### src/rtl/fft_pkg.sv
// Shared types and helpers for the FFT datapath's complex stages.
package fft_pkg;

  localparam int DEF_DATA_W    = 16;
  localparam int DEF_FRAME_LEN = 8;

  // Packed complex sample, real part in the upper half of the word.
  typedef struct packed {
    logic signed [DEF_DATA_W-1:0] re;
    logic signed [DEF_DATA_W-1:0] im;
  } cplx_t;

  // Wrapped difference plus per-component {real, imag} overflow.
  typedef struct packed {
    cplx_t      diff;
    logic [1:0] ovf;
  } cplx_diff_t;

  typedef enum logic {
    S_FIRST,
    S_RUN
  } state_t;

  // Component-wise a - b, wrapped to DEF_DATA_W, with a flag per component
  // when the true difference does not fit the signed range.
  function automatic cplx_diff_t cplx_sub(input cplx_t a, input cplx_t b);
    logic [DEF_DATA_W:0] fullRe;
    logic [DEF_DATA_W:0] fullIm;
    cplx_diff_t          res;
    fullRe      = {a.re[DEF_DATA_W-1], a.re} - {b.re[DEF_DATA_W-1], b.re};
    fullIm      = {a.im[DEF_DATA_W-1], a.im} - {b.im[DEF_DATA_W-1], b.im};
    res.diff.re = fullRe[DEF_DATA_W-1:0];
    res.diff.im = fullIm[DEF_DATA_W-1:0];
    res.ovf[1]  = fullRe[DEF_DATA_W] ^ fullRe[DEF_DATA_W-1];
    res.ovf[0]  = fullIm[DEF_DATA_W] ^ fullIm[DEF_DATA_W-1];
    return res;
  endfunction

endpackage

### src/rtl/cplx_sub_ovf.sv
// One component of the complex subtractor: wrapped difference plus a flag
// when the true (W+1)-bit result falls outside the W-bit signed range.
module cplx_sub_ovf #(
  parameter int W = 16
) (
  input  logic [W-1:0] i_a,
  input  logic [W-1:0] i_b,
  output logic [W-1:0] o_diff,
  output logic         o_ovf
);

  logic [W:0] w_full;

  // Sign-extend both operands so the top two bits disagree exactly on overflow.
  always_comb begin
    w_full = {i_a[W-1], i_a} - {i_b[W-1], i_b};
    o_diff = w_full[W-1:0];
    o_ovf  = w_full[W] ^ w_full[W-1];
  end

endmodule

### src/rtl/complex_diff_unit.sv
// First-difference stage for packed complex running sums: y[n] = x[n] - x[n-1]
// per component, with the first sample of each frame referenced to zero.
module complex_diff_unit
  import fft_pkg::*;
#(
  parameter int DATA_W    = DEF_DATA_W,
  parameter int FRAME_LEN = DEF_FRAME_LEN
) (
  input  logic                clk,
  input  logic                rst,
  input  logic                i_ce,
  input  logic                i_in_valid,
  output logic                o_in_ready,
  input  logic [2*DATA_W-1:0] i_in_data,
  input  logic                i_in_sof,
  output logic                o_out_valid,
  input  logic                i_out_ready,
  output logic [2*DATA_W-1:0] o_out_data,
  output logic                o_out_sof,
  output logic                o_out_eof,
  output logic [1:0]          o_out_ovf
);

  localparam int               CNT_W    = (FRAME_LEN > 1) ? $clog2(FRAME_LEN) : 1;
  localparam logic [CNT_W-1:0] LAST_CNT = CNT_W'(FRAME_LEN - 1);

  state_t              r_state;
  state_t              w_stateNext;
  logic [CNT_W-1:0]    r_cnt;
  logic [DATA_W-1:0]   r_prevRe;
  logic [DATA_W-1:0]   r_prevIm;
  logic                r_outValid;
  logic [2*DATA_W-1:0] r_outData;
  logic                r_outSof;
  logic                r_outEof;
  logic [1:0]          r_outOvf;

  logic                w_inXfer;
  logic                w_outXfer;
  logic                w_isFirst;
  logic                w_isLast;
  logic [CNT_W-1:0]    w_effCnt;
  logic [CNT_W-1:0]    w_cntNext;
  logic [DATA_W-1:0]   w_refRe;
  logic [DATA_W-1:0]   w_refIm;
  logic [DATA_W-1:0]   w_diffRe;
  logic [DATA_W-1:0]   w_diffIm;
  logic                w_ovfRe;
  logic                w_ovfIm;

  // Without a skid buffer, a new sample is taken only when the output slot
  // is empty or being drained this cycle.
  assign o_in_ready = i_ce && (!r_outValid || i_out_ready);
  assign w_inXfer   = i_in_valid && o_in_ready;
  assign w_outXfer  = r_outValid && i_out_ready && i_ce;

  // Frame position and FSM next state; in_sof overrides the state so a
  // resync sample always restarts the count against a zero reference.
  always_comb begin
    w_stateNext = r_state;
    w_isFirst   = (r_state == S_FIRST) || i_in_sof;
    w_effCnt    = w_isFirst ? '0 : r_cnt;
    w_isLast    = (w_effCnt == LAST_CNT);
    w_cntNext   = w_isLast ? '0 : w_effCnt + 1'b1;
    w_refRe     = w_isFirst ? '0 : r_prevRe;
    w_refIm     = w_isFirst ? '0 : r_prevIm;
    if (w_inXfer) begin
      w_stateNext = w_isLast ? S_FIRST : S_RUN;
    end
  end

  cplx_sub_ovf #(.W(DATA_W)) u_subRe (
    .i_a    (i_in_data[2*DATA_W-1:DATA_W]),
    .i_b    (w_refRe),
    .o_diff (w_diffRe),
    .o_ovf  (w_ovfRe)
  );

  cplx_sub_ovf #(.W(DATA_W)) u_subIm (
    .i_a    (i_in_data[DATA_W-1:0]),
    .i_b    (w_refIm),
    .o_diff (w_diffIm),
    .o_ovf  (w_ovfIm)
  );

  // FSM state register; only moves on an accepted sample.
  always_ff @(posedge clk or posedge rst) begin
    if (rst) begin
      r_state <= S_FIRST;
    end else if (i_ce) begin
      r_state <= w_stateNext;
    end
  end

  // Sample counter and previous-sample reference, updated on input transfer.
  always_ff @(posedge clk or posedge rst) begin
    if (rst) begin
      r_cnt    <= '0;
      r_prevRe <= '0;
      r_prevIm <= '0;
    end else if (w_inXfer) begin
      r_cnt    <= w_cntNext;
      r_prevRe <= i_in_data[2*DATA_W-1:DATA_W];
      r_prevIm <= i_in_data[DATA_W-1:0];
    end
  end

  // Output register: loads on input transfer, empties on a bare output
  // transfer, and otherwise holds so stalled data stays stable.
  always_ff @(posedge clk or posedge rst) begin
    if (rst) begin
      r_outValid <= 1'b0;
      r_outData  <= '0;
      r_outSof   <= 1'b0;
      r_outEof   <= 1'b0;
      r_outOvf   <= 2'b00;
    end else if (w_inXfer) begin
      r_outValid <= 1'b1;
      r_outData  <= {w_diffRe, w_diffIm};
      r_outSof   <= w_isFirst;
      r_outEof   <= w_isLast;
      r_outOvf   <= {w_ovfRe, w_ovfIm};
    end else if (w_outXfer) begin
      r_outValid <= 1'b0;
    end
  end

  assign o_out_valid = r_outValid;
  assign o_out_data  = r_outData;
  assign o_out_sof   = r_outSof;
  assign o_out_eof   = r_outEof;
  assign o_out_ovf   = r_outOvf;

endmodule
### config.mk
export PLATFORM = asap7
export DESIGN_NAME = complex_diff_unit
export DESIGN_NICKNAME = d
export VERILOG_FILES = /design/src/rtl/fft_pkg.sv /design/src/rtl/cplx_sub_ovf.sv /design/src/rtl/complex_diff_unit.sv
export SDC_FILE = /design/constraint.sdc
export NUM_CORES = 1
export LEC_CHECK = 0
export BUFFER_PORTS_ARGS = -buffer_cell BUFx2_ASAP7_75t_R
export CAP_MARGIN = 20
export CORE_ASPECT_RATIO = 0.5
export CORE_UTILIZATION = 60
export CORNER = BC
export DETAILED_ROUTE_END_ITERATION = 10
export HOLD_SLACK_MARGIN = 2.0
export PLACE_DENSITY = 0.84
export REMOVE_ABC_BUFFERS = 1
export SLEW_MARGIN = 20
export SYNTH_ARGS = -nofsm -noshare
export SYNTH_HDL_FRONTEND = slang
export SYNTH_SLANG_ARGS = --single-unit
### constraint.sdc
# times in ps, capacitances in fF
create_clock -name clk -period 400 [get_ports clk]
set_clock_uncertainty 20 [all_clocks]
set_input_delay 20 -clock clk [delete_from_list [all_inputs] [get_ports clk]]
set_output_delay 20 -clock clk [all_outputs]
set_load 2 [all_outputs]
==> impl_metrics.py, run 1 <==
metrics = {
    "critical_path": {
        "cpMostUsedCell": "AO21x1",
        "start_kind": "flip-flop",
        "cp_max_fo": 41,
        "cp.required_ps": 414,
        "end_kind": "flip-flop",
        "cpPeakStageDelay_ps": 56,
        "cp.arrival_ps": 396,
        "crit_chain": "OR2x6, AO222x2, AO221x1, OA22x2, AO21x2, AO21x1, NAND2x1, FAx1, XNOR2x2, AND3x1, AO21x1",
        "critical_path_class": "flip-flop to flip-flop",
        "critical-path-slowest-cell": "DFFASRHQNx1",
    },
    "placed_design": {
        "post-dp-hpwl_mm": 1.282,
        "place_area_um2": 98.04,
        "place_ws_ps": 29.44,
        "gp_congestion": 0.5666,
        "dp_cells": 872,
        "port_buffers": 75,
    },
    "final_layout": {
        "design_area_um2": 106.9,
        "layout_common_cells": "164 x BUFx2, 80 x INVx1, 73 x DFFASRHQNx1, 73 x TIEHIx1, 69 x OA21x2",
        "n_antenna_cell": 0,
        "layout-drive-gt1-share": 0.4755,
        "fillers": 714,
        "fin_cells": 979,
        "final_common_cell": "BUFx2",
        "finalNetCount": 954,
        "area_growth_pct": 17.27,
    },
    "route": {
        "vias": 7453,
        "routedWlPerCell_um": 1.945,
        "vias_per_cell": 7.613,
        "firstDrtPassIters": 4,
        "drc": 0,
        "drtIter0Drc": 210,
        "routed_wl_mm": 1.904,
        "ant_nets": 0,
    },
    "floorplan": {
        "boundaryPins": 76,
        "dieHeight_um": 10.72,
        "start_util": 0.6264,
        "die_w_um": 19.43,
        "num_rows": 31,
        "coreArea_um2": 145.5,
        "die_area_um2": 208.2,
    },
    "cts": {
        "ctsRootBufferMaster": "BUFx4",
        "insertion_delay_ps": 48,
        "clk_path_buf_depth": 2,
        "clkTransAtPathRegs_ps": 20,
        "cts.htree.levels": 3,
        "cts.sinks": 73,
        "cts_setup_buffers": 0,
        "cts_buffers": 9,
        "tritoncts": "done",
    },
    "timing": {
        "final.period_utilization": 0.9533,
        "fin_ws_ps": 18.70,
        "rsz0062_at_grt": "no",
        "finalCriticalPeriod_ps": 381.3,
        "tns_ps": 0,
        "slew_violations": 0,
        "clock.fmax_mhz": 2623,
        "worst_slew_pin_slew_ps": 145.9,
        "slew_headroom": 0.5441,
        "setup_viol": 0,
        "hold_viol": 0,
    },
    "global_route": {
        "grt_max_degree": 74,
        "overflow": 0,
        "grt_usage": 0.1109,
        "grt_pass1_wl_mm": 3.059,
        "grt_pass1_vias": 6625,
    },
    "synthesis": {
        "synth_cells": 708,
        "avgSynthCellArea_um2": 0.1288,
        "synth_area_um2": 91.17,
        "synth_top_flop_cell": "DFFASRHQNx1",
        "yosysWarnings": 1,
        "ys_seq_area_frac": 0.3035,
        "ys_async_sr_fraction": 1.000,
        "synth-seq-cells": 73,
        "ys_types": 44,
    },
    "power_and_ir_drop": {
        "p_per_area_mw_per_mm2": 12030,
        "vdd_ir_drop_max_mv": 3.197,
        "p_leak_uw": 0.06228,
    },
    "worst_hold_path": {
        "hold_path_class": "input port to flip-flop",
    },
    "flow_run": {
        "drv_cap": 0,
    },
    "run_status": {
        "status": "finished clean",
    },
}
==> synthesized netlist by cell type (6+ instances only) <==
| cell | number | share of area |
|---|---|---|
| NAND2x1 | 49 | 0.047 |
| AO221x1 | 15 | 0.024 |
| AOI21x1 | 13 | 0.017 |
| DFFASRHQNx1 | 73 | 0.30 |
| NOR2x1 | 7 | 0.0067 |
| AND3x1 | 10 | 0.0096 |
| OR3x1 | 50 | 0.048 |
| XOR2x2 | 14 | 0.025 |
| OR4x1 | 9 | 0.010 |
| OA22x2 | 9 | 0.014 |
| AND5x1 | 9 | 0.012 |
| INVx1 | 81 | 0.039 |
| BUFx3 | 8 | 0.0077 |
| OAI21x1 | 12 | 0.015 |
| AND2x2 | 30 | 0.029 |
| AO21x1 | 51 | 0.049 |
| BUFx2 | 47 | 0.038 |
| XNOR2x1 | 6 | 0.012 |
| OR2x2 | 27 | 0.026 |
| AND4x1 | 12 | 0.013 |
| OA211x2 | 21 | 0.027 |
| OA21x2 | 69 | 0.077 |
| XNOR2x2 | 41 | 0.072 |
==> metal layers <==
| layer | GRT usage | routed length [um] |
|---|---|---|
| M7 | 0 | 0 |
| M6 | 0 | 0 |
| M5 | 0.02592 | 59 |
| M4 | 0.02306 | 216 |
| M3 | 0.2266 | 948 |
| M2 | 0.2631 | 680 |
==> final timing paths <==
kind / startpoint / end / slack, ps / depth (start not counted)
max in group asynchronous: rst / r_prevRe[7] / 297 / 8
max: r_state / o_out_ovf[1] / 19 / 11
min in group asynchronous: rst / r_prevRe[2] / 15 / 7
max reg2reg: r_state / o_out_ovf[1] / 19 / 11
min: i_in_data[16] / o_out_data[16] / 2 / 5
min reg2reg: o_out_eof / o_out_eof / 19 / 1
==> through the flow <==
| stage | hold WS (ps) | power, uW | utilization |
|---|---|---|---|
| final | 2.485 | 1286 | 0.7346 |
| after global routing | 2.432 | 1326 | 0.7346 |
| after CTS | 2.179 | 1281 | 0.7277 |
| after detailed placement | 19.19 | 1060 | 0.6736 |
| after global placement | 18.75 | 1053 | 0.6736 |
| after floorplan | 4.884 | 932.2 | - |
==> cell families after synthesis <==
| logic type | synth area share |
|---|---|
| simple gates | 0.2108 |
| buf+inv | 0.09308 |
| xor+xnor | 0.1083 |
| fa+ha+maj | 0.01471 |
| compound gates | 0.2692 |
| other cells | 0.0004798 |
| flops | 0.3035 |
==> cell type report <==
class / instances / area, um^2 / area share
clock buffers: 11 / 1.327 / 0.01241
clock inverters: 5 / 0.4228 / 0.003955
inverters: 81 / 3.558 / 0.03327
multi-input cells: 493 / 55.02 / 0.5147
flip-flops and latches: 73 / 27.67 / 0.2588
well taps: 62 / 1.808 / 0.01691
tie cells: 73 / 3.193 / 0.02987
repair buffers: 181 / 13.91 / 0.1301
==> state kept, by name, indices dropped and copies added, names as in the netlist <==
signal / count
o_out_eof: 1
r_state: 1
o_out_data: 32
o_out_valid: 1
o_out_ovf: 2
r_prevIm: 16
r_prevRe: 16
o_out_sof: 1
r_cnt: 3
==> power breakdown <==
| group | total (uW) | internal, uW | leakage [uW] | switching, uW |
|---|---|---|---|---|
| combinational | 670 | 371 | 0.0521 | 299 |
| clock | 200 | 89.7 | 0.00138 | 110 |
| sequential | 417 | 355 | 0.00879 | 61.7 |
| total | 1290 | 816 | 0.0623 | 470 |
==> timing repair <==
action,4_1_cts,5_1_grt
hold buffers,84,5
gates resized for setup,0,0
endpoints found under the hold margin,55,21
==> critical path, delay by kind of cell, from the launching register on <==
| kind | cells | cell delay, ps |
|---|---|---|
| AO/OA/AOI/OAI | 6 | 142 |
| XOR/XNOR | 1 | 26 |
| adder cells (fa/ha/maj) | 1 | 45 |
| flip-flops | 1 | 56 |
| AND/OR/NAND/NOR | 3 | 68 |
Note: power is estimated with default switching activity, not from simulation.
==> run 2: changes to the inputs <==
--- a/config.mk
+++ b/config.mk
@@ -8,6 +8,7 @@
 export BUFFER_PORTS_ARGS = -buffer_cell BUFx2_ASAP7_75t_R
 export CAP_MARGIN = 20
 export CORE_ASPECT_RATIO = 0.5
+export CORE_MARGIN = 1.2
 export CORE_UTILIZATION = 60
 export CORNER = BC
 export DETAILED_ROUTE_END_ITERATION = 10
==> constraint.sdc (replaced) <==
# times in ps, capacitances in fF
create_clock -name clk -period 460 [get_ports clk]
set_clock_uncertainty 20 [all_clocks]
set_input_delay 23 -clock clk [delete_from_list [all_inputs] [get_ports clk]]
set_output_delay 23 -clock clk [all_outputs]
set_load 2 [all_outputs]
==> run 2 against run 1 <==
  * Via count fell by 2.5%
  * Wire length rose by 1.5%
  * Sequential power fell by 12%
  * Global-route usage fell by 0.69 points
  * Highest routed layer unchanged
  * Sequential cell count did not move
  * Combinational power fell by 15%
  * Count of clock-buffer cells in the layout fell by 2
  * Maximum frequency fell by 1.1%
  * First-iteration DRC count rose by 21%
  * Largest power group unchanged
==> impl_metrics.py, run 2 (synthesis results as in run 1) <==
metrics = {
    "run_status": {
        "status": "finished clean",
    },
    "route": {
        "drc": 0,
        "drtIter0Drc": 254,
        "ant_nets": 0,
        "firstDrtPassIters": 4,
        "vias_per_cell": 7.542,
        "routed_wl_mm": 1.933,
        "vias": 7263,
        "routedWlPerCell_um": 2.007,
    },
    "critical_path": {
        "cp_max_fo": 37,
        "crit_family": "compound AO/OA/AOI/OAI gates",
        "crit_cells": 13,
        "start_kind": "flip-flop",
        "cp.required_ps": 475,
        "cpPeakStageDelay_ps": 49,
        "cp.arrival_ps": 400,
        "cp_num_buf_inv": 2,
        "cpMostUsedCell": "AO21x1",
        "end_kind": "flip-flop",
        "r2r_cells": 13,
        "crit_chain": "BUFx6f, NOR2x1, BUFx3, AND5x1, OA31x2, OA22x2, AO21x2, AO21x1, NAND2x1, FAx1, XNOR2x2, AND3x1, AO21x1",
        "critical_path_class": "flip-flop to flip-flop",
        "critical-path-slowest-cell": "DFFASRHQNx1",
    },
    "floorplan": {
        "die_w_um": 19.83,
        "die_area_um2": 220.5,
        "boundaryPins": 76,
        "start_util": 0.6264,
        "dieHeight_um": 11.12,
        "coreArea_um2": 145.5,
        "num_rows": 31,
    },
    "global_route": {
        "busiest_layer": "M2",
        "grt_usage": 0.1040,
        "grt_pass1_vias": 6653,
        "use_m2": 0.2394,
        "grt_pass1_wl_mm": 3.061,
        "grtUsagem4": 0.02129,
        "grt_util_m3": 0.2160,
        "grt_max_degree": 74,
        "overflow": 0,
    },
    "placed_design": {
        "place_area_um2": 97.31,
        "port_buffers": 75,
        "post-dp-hpwl_mm": 1.255,
        "gp_congestion": 0.5532,
    },
    "final_layout": {
        "final_common_cell": "BUFx2",
        "n_antenna_cell": 0,
        "area_growth_pct": 15.83,
        "largest_register_ff_count": 32,
        "finalNetCount": 938,
        "fillers": 742,
        "layout_common_cells": "157 x BUFx2, 80 x INVx1, 73 x DFFASRHQNx1, 73 x TIEHIx1, 69 x OA21x2",
        "design_area_um2": 105.6,
        "layout-drive-gt1-share": 0.4661,
    },
    "power_and_ir_drop": {
        "pwr-share-seq": 0.335,
        "p_per_area_mw_per_mm2": 10410,
        "internal_power_uw": 684.3,
        "power.total_uw": 1100,
        "vdd_ir_drop_max_mv": 2.869,
        "p_clk_frac": 0.145,
        "p_sw_frac": 0.3776,
        "switchingPower_uw": 415.2,
        "p_leak_uw": 0.06111,
        "comb_power_share": 0.521,
    },
    "timing": {
        "rsz0062_at_grt": "no",
        "hold_viol": 0,
        "setup_viol": 0,
        "worst_slew_pin_slew_ps": 222.4,
        "slew_headroom": 0.3050,
        "clock.fmax_mhz": 2594,
        "final.period_utilization": 0.8381,
        "slew_violations": 0,
        "finalCriticalPeriod_ps": 385.5,
    },
    "cts": {
        "cts_buffers": 9,
        "cts.htree.levels": 3,
        "clk_path_buf_depth": 2,
        "clkTransAtPathRegs_ps": 21,
        "ctsRootBufferMaster": "BUFx4",
        "cts.sinks": 73,
        "tritoncts": "done",
        "cts_setup_buffers": 0,
        "ctsResizeCount": 0,
        "insertion_delay_ps": 49,
    },
    "worst_hold_path": {
        "hold_depth": 5,
        "hold_path_class": "input port to flip-flop",
    },
    "flow_run": {
        "drv_cap": 0,
    },
}
-- run 2: changes by cell type in the layout (fill, tap and decap cells not counted), sizes merged --
cell,before,now
CKINVDC,0,1
INV,86,87
BUF,192,174
-- run 2: worst reg2reg max path: stages (launching register included) --
cell,delay [ps]
DFFASRHQNx1,49
BUFx6f,29
NOR2x1,16
BUFx3,26
AND5x1,38
OA31x2,25
OA22x2,23
AO21x2,21
AO21x1,16
NAND2x1,9
FAx1,45
XNOR2x2,27
AND3x1,18
AO21x1,12
-- run 2: per-layer routing --
| metal | share of wire | vias to the layer above | wire, um |
|---|---|---|---|
| M1 | - | 2727 | - |
| M6 | 0 | 0 | 0 |
| M4 | 0.11 | 68 | 212 |
| M5 | 0.036 | 0 | 69 |
| M7 | 0 | - | 0 |
| M2 | 0.35 | 3950 | 681 |
| M3 | 0.50 | 518 | 970 |
-- run 2: power by group through the flow --
stage	Combinational, uW	Sequential (uW)	Clock [uW]
4_1_cts	567	367	160
5_1_grt	596	372	167
6_report	572	368	159
3_3_place_gp	539	373	0
2_1_floorplan	441	369	0
3_5_place_dp	544	374	0
-- run 2: final cells by class --
| cell class | instances | area [um^2] | area share |
|---|---|---|---|
| Inverter | 81 | 3.558 | 0.03369 |
| Clock buffer | 9 | 0.9185 | 0.008698 |
| Sequential cell | 73 | 27.67 | 0.2620 |
| Clock inverter | 7 | 0.8456 | 0.008008 |
| Multi-Input combinational cell | 493 | 55.02 | 0.5211 |
| Timing Repair Buffer | 165 | 12.58 | 0.1191 |
| Tie cell | 73 | 3.193 | 0.03024 |
| Tap cell | 62 | 1.808 | 0.01712 |
-- run 2: path summary, 6_finish.rpt --
| check | slack (ps) | from | to |
|---|---|---|---|
| worst max-delay path | 74 | r_state | o_out_ovf[1] |
| worst min-delay path | 3 | i_in_data[11] | r_prevIm[11] |
| worst max register to register | 74 | r_state | o_out_ovf[1] |
| worst min register to register | 20 | o_out_data[16] | o_out_data[16] |
| max in group asynchronous | 321 | rst | o_out_data[16] |
| min in group asynchronous | 16 | rst | r_prevRe[10] |
-- run 2: timing repair --
action,in CTS,in global routing
hold endpoints to repair,52,30
endpoints found under the setup margin,0,0
hold buffers,77,5
-- run 2: per-stage QoR --
| step | hold WS (ps) | setup TNS, ps | std cells | utilization | worst slack (ps) |
|---|---|---|---|---|---|
| 3_3_place_gp | 19.36 | 0 | 863 | 0.6686 | 89.59 |
| 4_1_cts | 2.017 | 0 | 956 | 0.7193 | 79.82 |
| 5_1_grt | 2.407 | 0 | 963 | 0.7256 | 62.20 |
| 3_5_place_dp | 19.96 | 0 | 863 | 0.6686 | 83.48 |
| 6_report | 3.429 | 0 | 963 | 0.7256 | 74.47 |
| 2_1_floorplan | 7.884 | -34.59 | 720 | - | -17.48 |
==> run 3: changes to the inputs <==
--- a/config.mk
+++ b/config.mk
@@ -9,11 +9,11 @@
 export CAP_MARGIN = 20
 export CORE_ASPECT_RATIO = 0.5
 export CORE_MARGIN = 1.2
-export CORE_UTILIZATION = 60
+export CORE_UTILIZATION = 54
 export CORNER = BC
 export DETAILED_ROUTE_END_ITERATION = 10
 export HOLD_SLACK_MARGIN = 2.0
-export PLACE_DENSITY = 0.84
+export PLACE_DENSITY = 0.8
 export REMOVE_ABC_BUFFERS = 1
 export SLEW_MARGIN = 20
 export SYNTH_ARGS = -nofsm -noshare
==> constraint.sdc (replaced) <==
# times in ps, capacitances in fF
create_clock -name clk -period 340 [get_ports clk]
set_clock_uncertainty 20 [all_clocks]
set_input_delay 17 -clock clk [delete_from_list [all_inputs] [get_ports clk]]
set_output_delay 17 -clock clk [all_outputs]
set_load 2 [all_outputs]
==> run 3 against run 2 <==
  * The flow now finishes with violations (setup timing)
  * Final cell count is 7.1% higher
  * Sequential share of layout area is 1.4 points lower
  * Die area is 9.2% higher
  * Count of clock-buffer cells in the layout is 4 higher
  * Total power is 43% higher
  * Maximum frequency is 11% higher
  * Hold slack hardly changed
  * Sequential cell count stayed put
  * Critical endpoint unchanged
==> impl_metrics.py, run 3 (synthesis results as in run 1) <==
metrics = {
    "run_status": {
        "status": "complete, but fails checks",
        "violations": "setup timing",
    },
    "final_layout": {
        "area_growth_pct": 22.39,
        "n_antenna_cell": 0,
        "largest_register_ff_count": 32,
        "layout-drive-gt1-share": 0.5016,
        "final_common_cell": "BUFx2",
        "fin_util": 0.6841,
        "finalNetCount": 1002,
        "layout_common_cells": "167 x BUFx2, 80 x INVx1, 73 x DFFASRHQNx1, 73 x TIEHIx1, 69 x OA21x2",
    },
    "critical_path": {
        "cp.arrival_ps": 361,
        "cp.required_ps": 355,
        "end_kind": "flip-flop",
        "critical_path_class": "flip-flop to flip-flop",
        "cp_max_fo": 5,
        "r2r_cells": 12,
        "critical-path-slowest-cell": "DFFASRHQNx1",
        "start_kind": "flip-flop",
        "cpPeakStageDelay_ps": 60,
        "crit_chain": "BUFx6f, OR4x1, OA31x2, OA31x2, OA22x2, AO21x2, AO21x1, NAND2x1, FAx1, XNOR2x2, AND3x1, AO21x1",
    },
    "timing": {
        "finalCriticalPeriod_ps": 346.7,
        "hold_viol": 0,
        "rsz0062_at_grt": "yes",
        "final.period_utilization": 1.020,
        "fin_ws_ps": -6.710,
        "tns_ps": -10.80,
        "setup_viol": 2,
        "worst_slew_pin_slew_ps": 106.1,
        "hold_slack_ps": 3.416,
        "clock.fmax_mhz": 2884,
        "slew_violations": 0,
        "slew_headroom": 0.6684,
    },
    "flow_run": {
        "drv_cap": 0,
    },
    "floorplan": {
        "dieHeight_um": 11.59,
        "die_area_um2": 240.7,
        "num_rows": 33,
        "coreArea_um2": 163.1,
        "die_w_um": 20.78,
        "boundaryPins": 76,
        "start_util": 0.5590,
    },
    "worst_hold_path": {
        "hold_depth": 5,
        "hold_path_class": "input port to flip-flop",
    },
    "power_and_ir_drop": {
        "p_per_area_mw_per_mm2": 14080,
        "vdd_ir_drop_max_mv": 3.622,
        "p_leak_uw": 0.06635,
    },
    "cts": {
        "cts_buffers": 9,
        "cts.sinks": 73,
        "tritoncts": "done",
        "insertion_delay_ps": 48,
        "cts.htree.levels": 3,
        "clk_path_buf_depth": 2,
        "clkTransAtPathRegs_ps": 20,
        "ctsRootBufferMaster": "BUFx4",
    },
    "global_route": {
        "grt_max_degree": 74,
        "grt_pass1_vias": 6733,
        "grt_usage": 0.1006,
        "grt_pass1_wl_mm": 3.252,
        "overflow": 0,
    },
    "route": {
        "firstDrtPassIters": 4,
        "drc": 0,
        "ant_nets": 0,
        "routedWlPerCell_um": 1.935,
        "vias": 7476,
        "routed_wl_mm": 1.995,
        "drtIter0Drc": 209,
        "vias_per_cell": 7.251,
    },
    "placed_design": {
        "port_buffers": 75,
        "post-dp-hpwl_mm": 1.376,
        "gp_congestion": 0.5462,
    },
}
==> run 3: cell count changes in the layout (fill, tap and decap cells not counted), moves of 2 or more <==
| cell | previous run | this run |
|---|---|---|
| BUFx2 | 157 | 167 |
| BUFx4f | 0 | 2 |
| BUFx3 | 5 | 53 |
| BUFx8 | 0 | 2 |
| BUFx6f | 1 | 5 |
==> run 3: report_power, final <==
| part | total, uW | switching (uW) | internal [uW] | leakage [uW] |
|---|---|---|---|---|
| clock network | 243 | 125 | 119 | 0.00146 |
| logic | 845 | 371 | 474 | 0.0561 |
| registers | 483 | 64.9 | 418 | 0.00879 |
| total | 1570 | 560 | 1010 | 0.0663 |
==> run 3: per-layer routing <==
| layer | vias to the layer above | routed length (um) | track usage |
|---|---|---|---|
| M7 | - | 0 | 0 |
| M5 | 0 | 65 | 0.02496 |
| M1 | 2855 | - | - |
| M3 | 480 | 992 | 0.2029 |
| M6 | 0 | 0 | 0 |
| M2 | 4072 | 743 | 0.2405 |
| M4 | 69 | 194 | 0.02122 |
==> run 3: layout make-up <==
| class | instances | area [um^2] |
|---|---|---|
| clock buffers | 13 | 1.575 |
| clock inverters | 3 | 0.2624 |
| fillers | 827 | 51.53 |
| inverters | 81 | 3.558 |
| multi-input cells | 494 | 55.11 |
| flip-flops and latches | 73 | 27.67 |
| well taps | 66 | 1.925 |
| tie cells | 73 | 3.193 |
| repair buffers | 228 | 18.28 |
==> run 3: repair_timing <==
item | in CTS | in global routing
resized for setup | 5 | 0
hold endpoints to repair | 109 | 32
hold buffers | 89 | 2
gates cloned | 1 | 0
setup buffers | 12 | 4
pin swaps | 16 | 8
setup endpoints to repair | 2 | 5
==> run 3: worst max-delay path, delay by kind of cell, from the launching register on <==
kind	cells	cell delay, ps
fa+ha+maj	1	44
buf+inv	1	23
simple gates	3	51
xor+xnor	1	28
compound gates	6	107
flops	1	60
==> run 3: path summary, 6_finish.rpt <==
check	startpoint	endpoint	slack, ps
max reg2reg	r_state	o_out_ovf[1]	-7
min	i_in_data[14]	r_prevIm[14]	3
min reg2reg	o_out_eof	o_out_eof	19
max in group asynchronous	rst	o_out_data[8]	229
max	r_state	o_out_ovf[1]	-7
min in group asynchronous	rst	o_out_data[14]	9
==> run 3: metrics by stage <==
stage / cell area, um^2 / instances / total power [uW] / setup WS, ps
6_report: 111.6 / 1031 / 1571 / -6.710
3_3_place_gp: 101.1 / 906 / 1273 / -0.8958
2_1_floorplan: 89.38 / 720 / 1097 / -137.5
4_1_cts: 110.8 / 1024 / 1564 / -4.945
3_5_place_dp: 101.1 / 906 / 1282 / -7.126
5_1_grt: 111.6 / 1031 / 1621 / -13.21
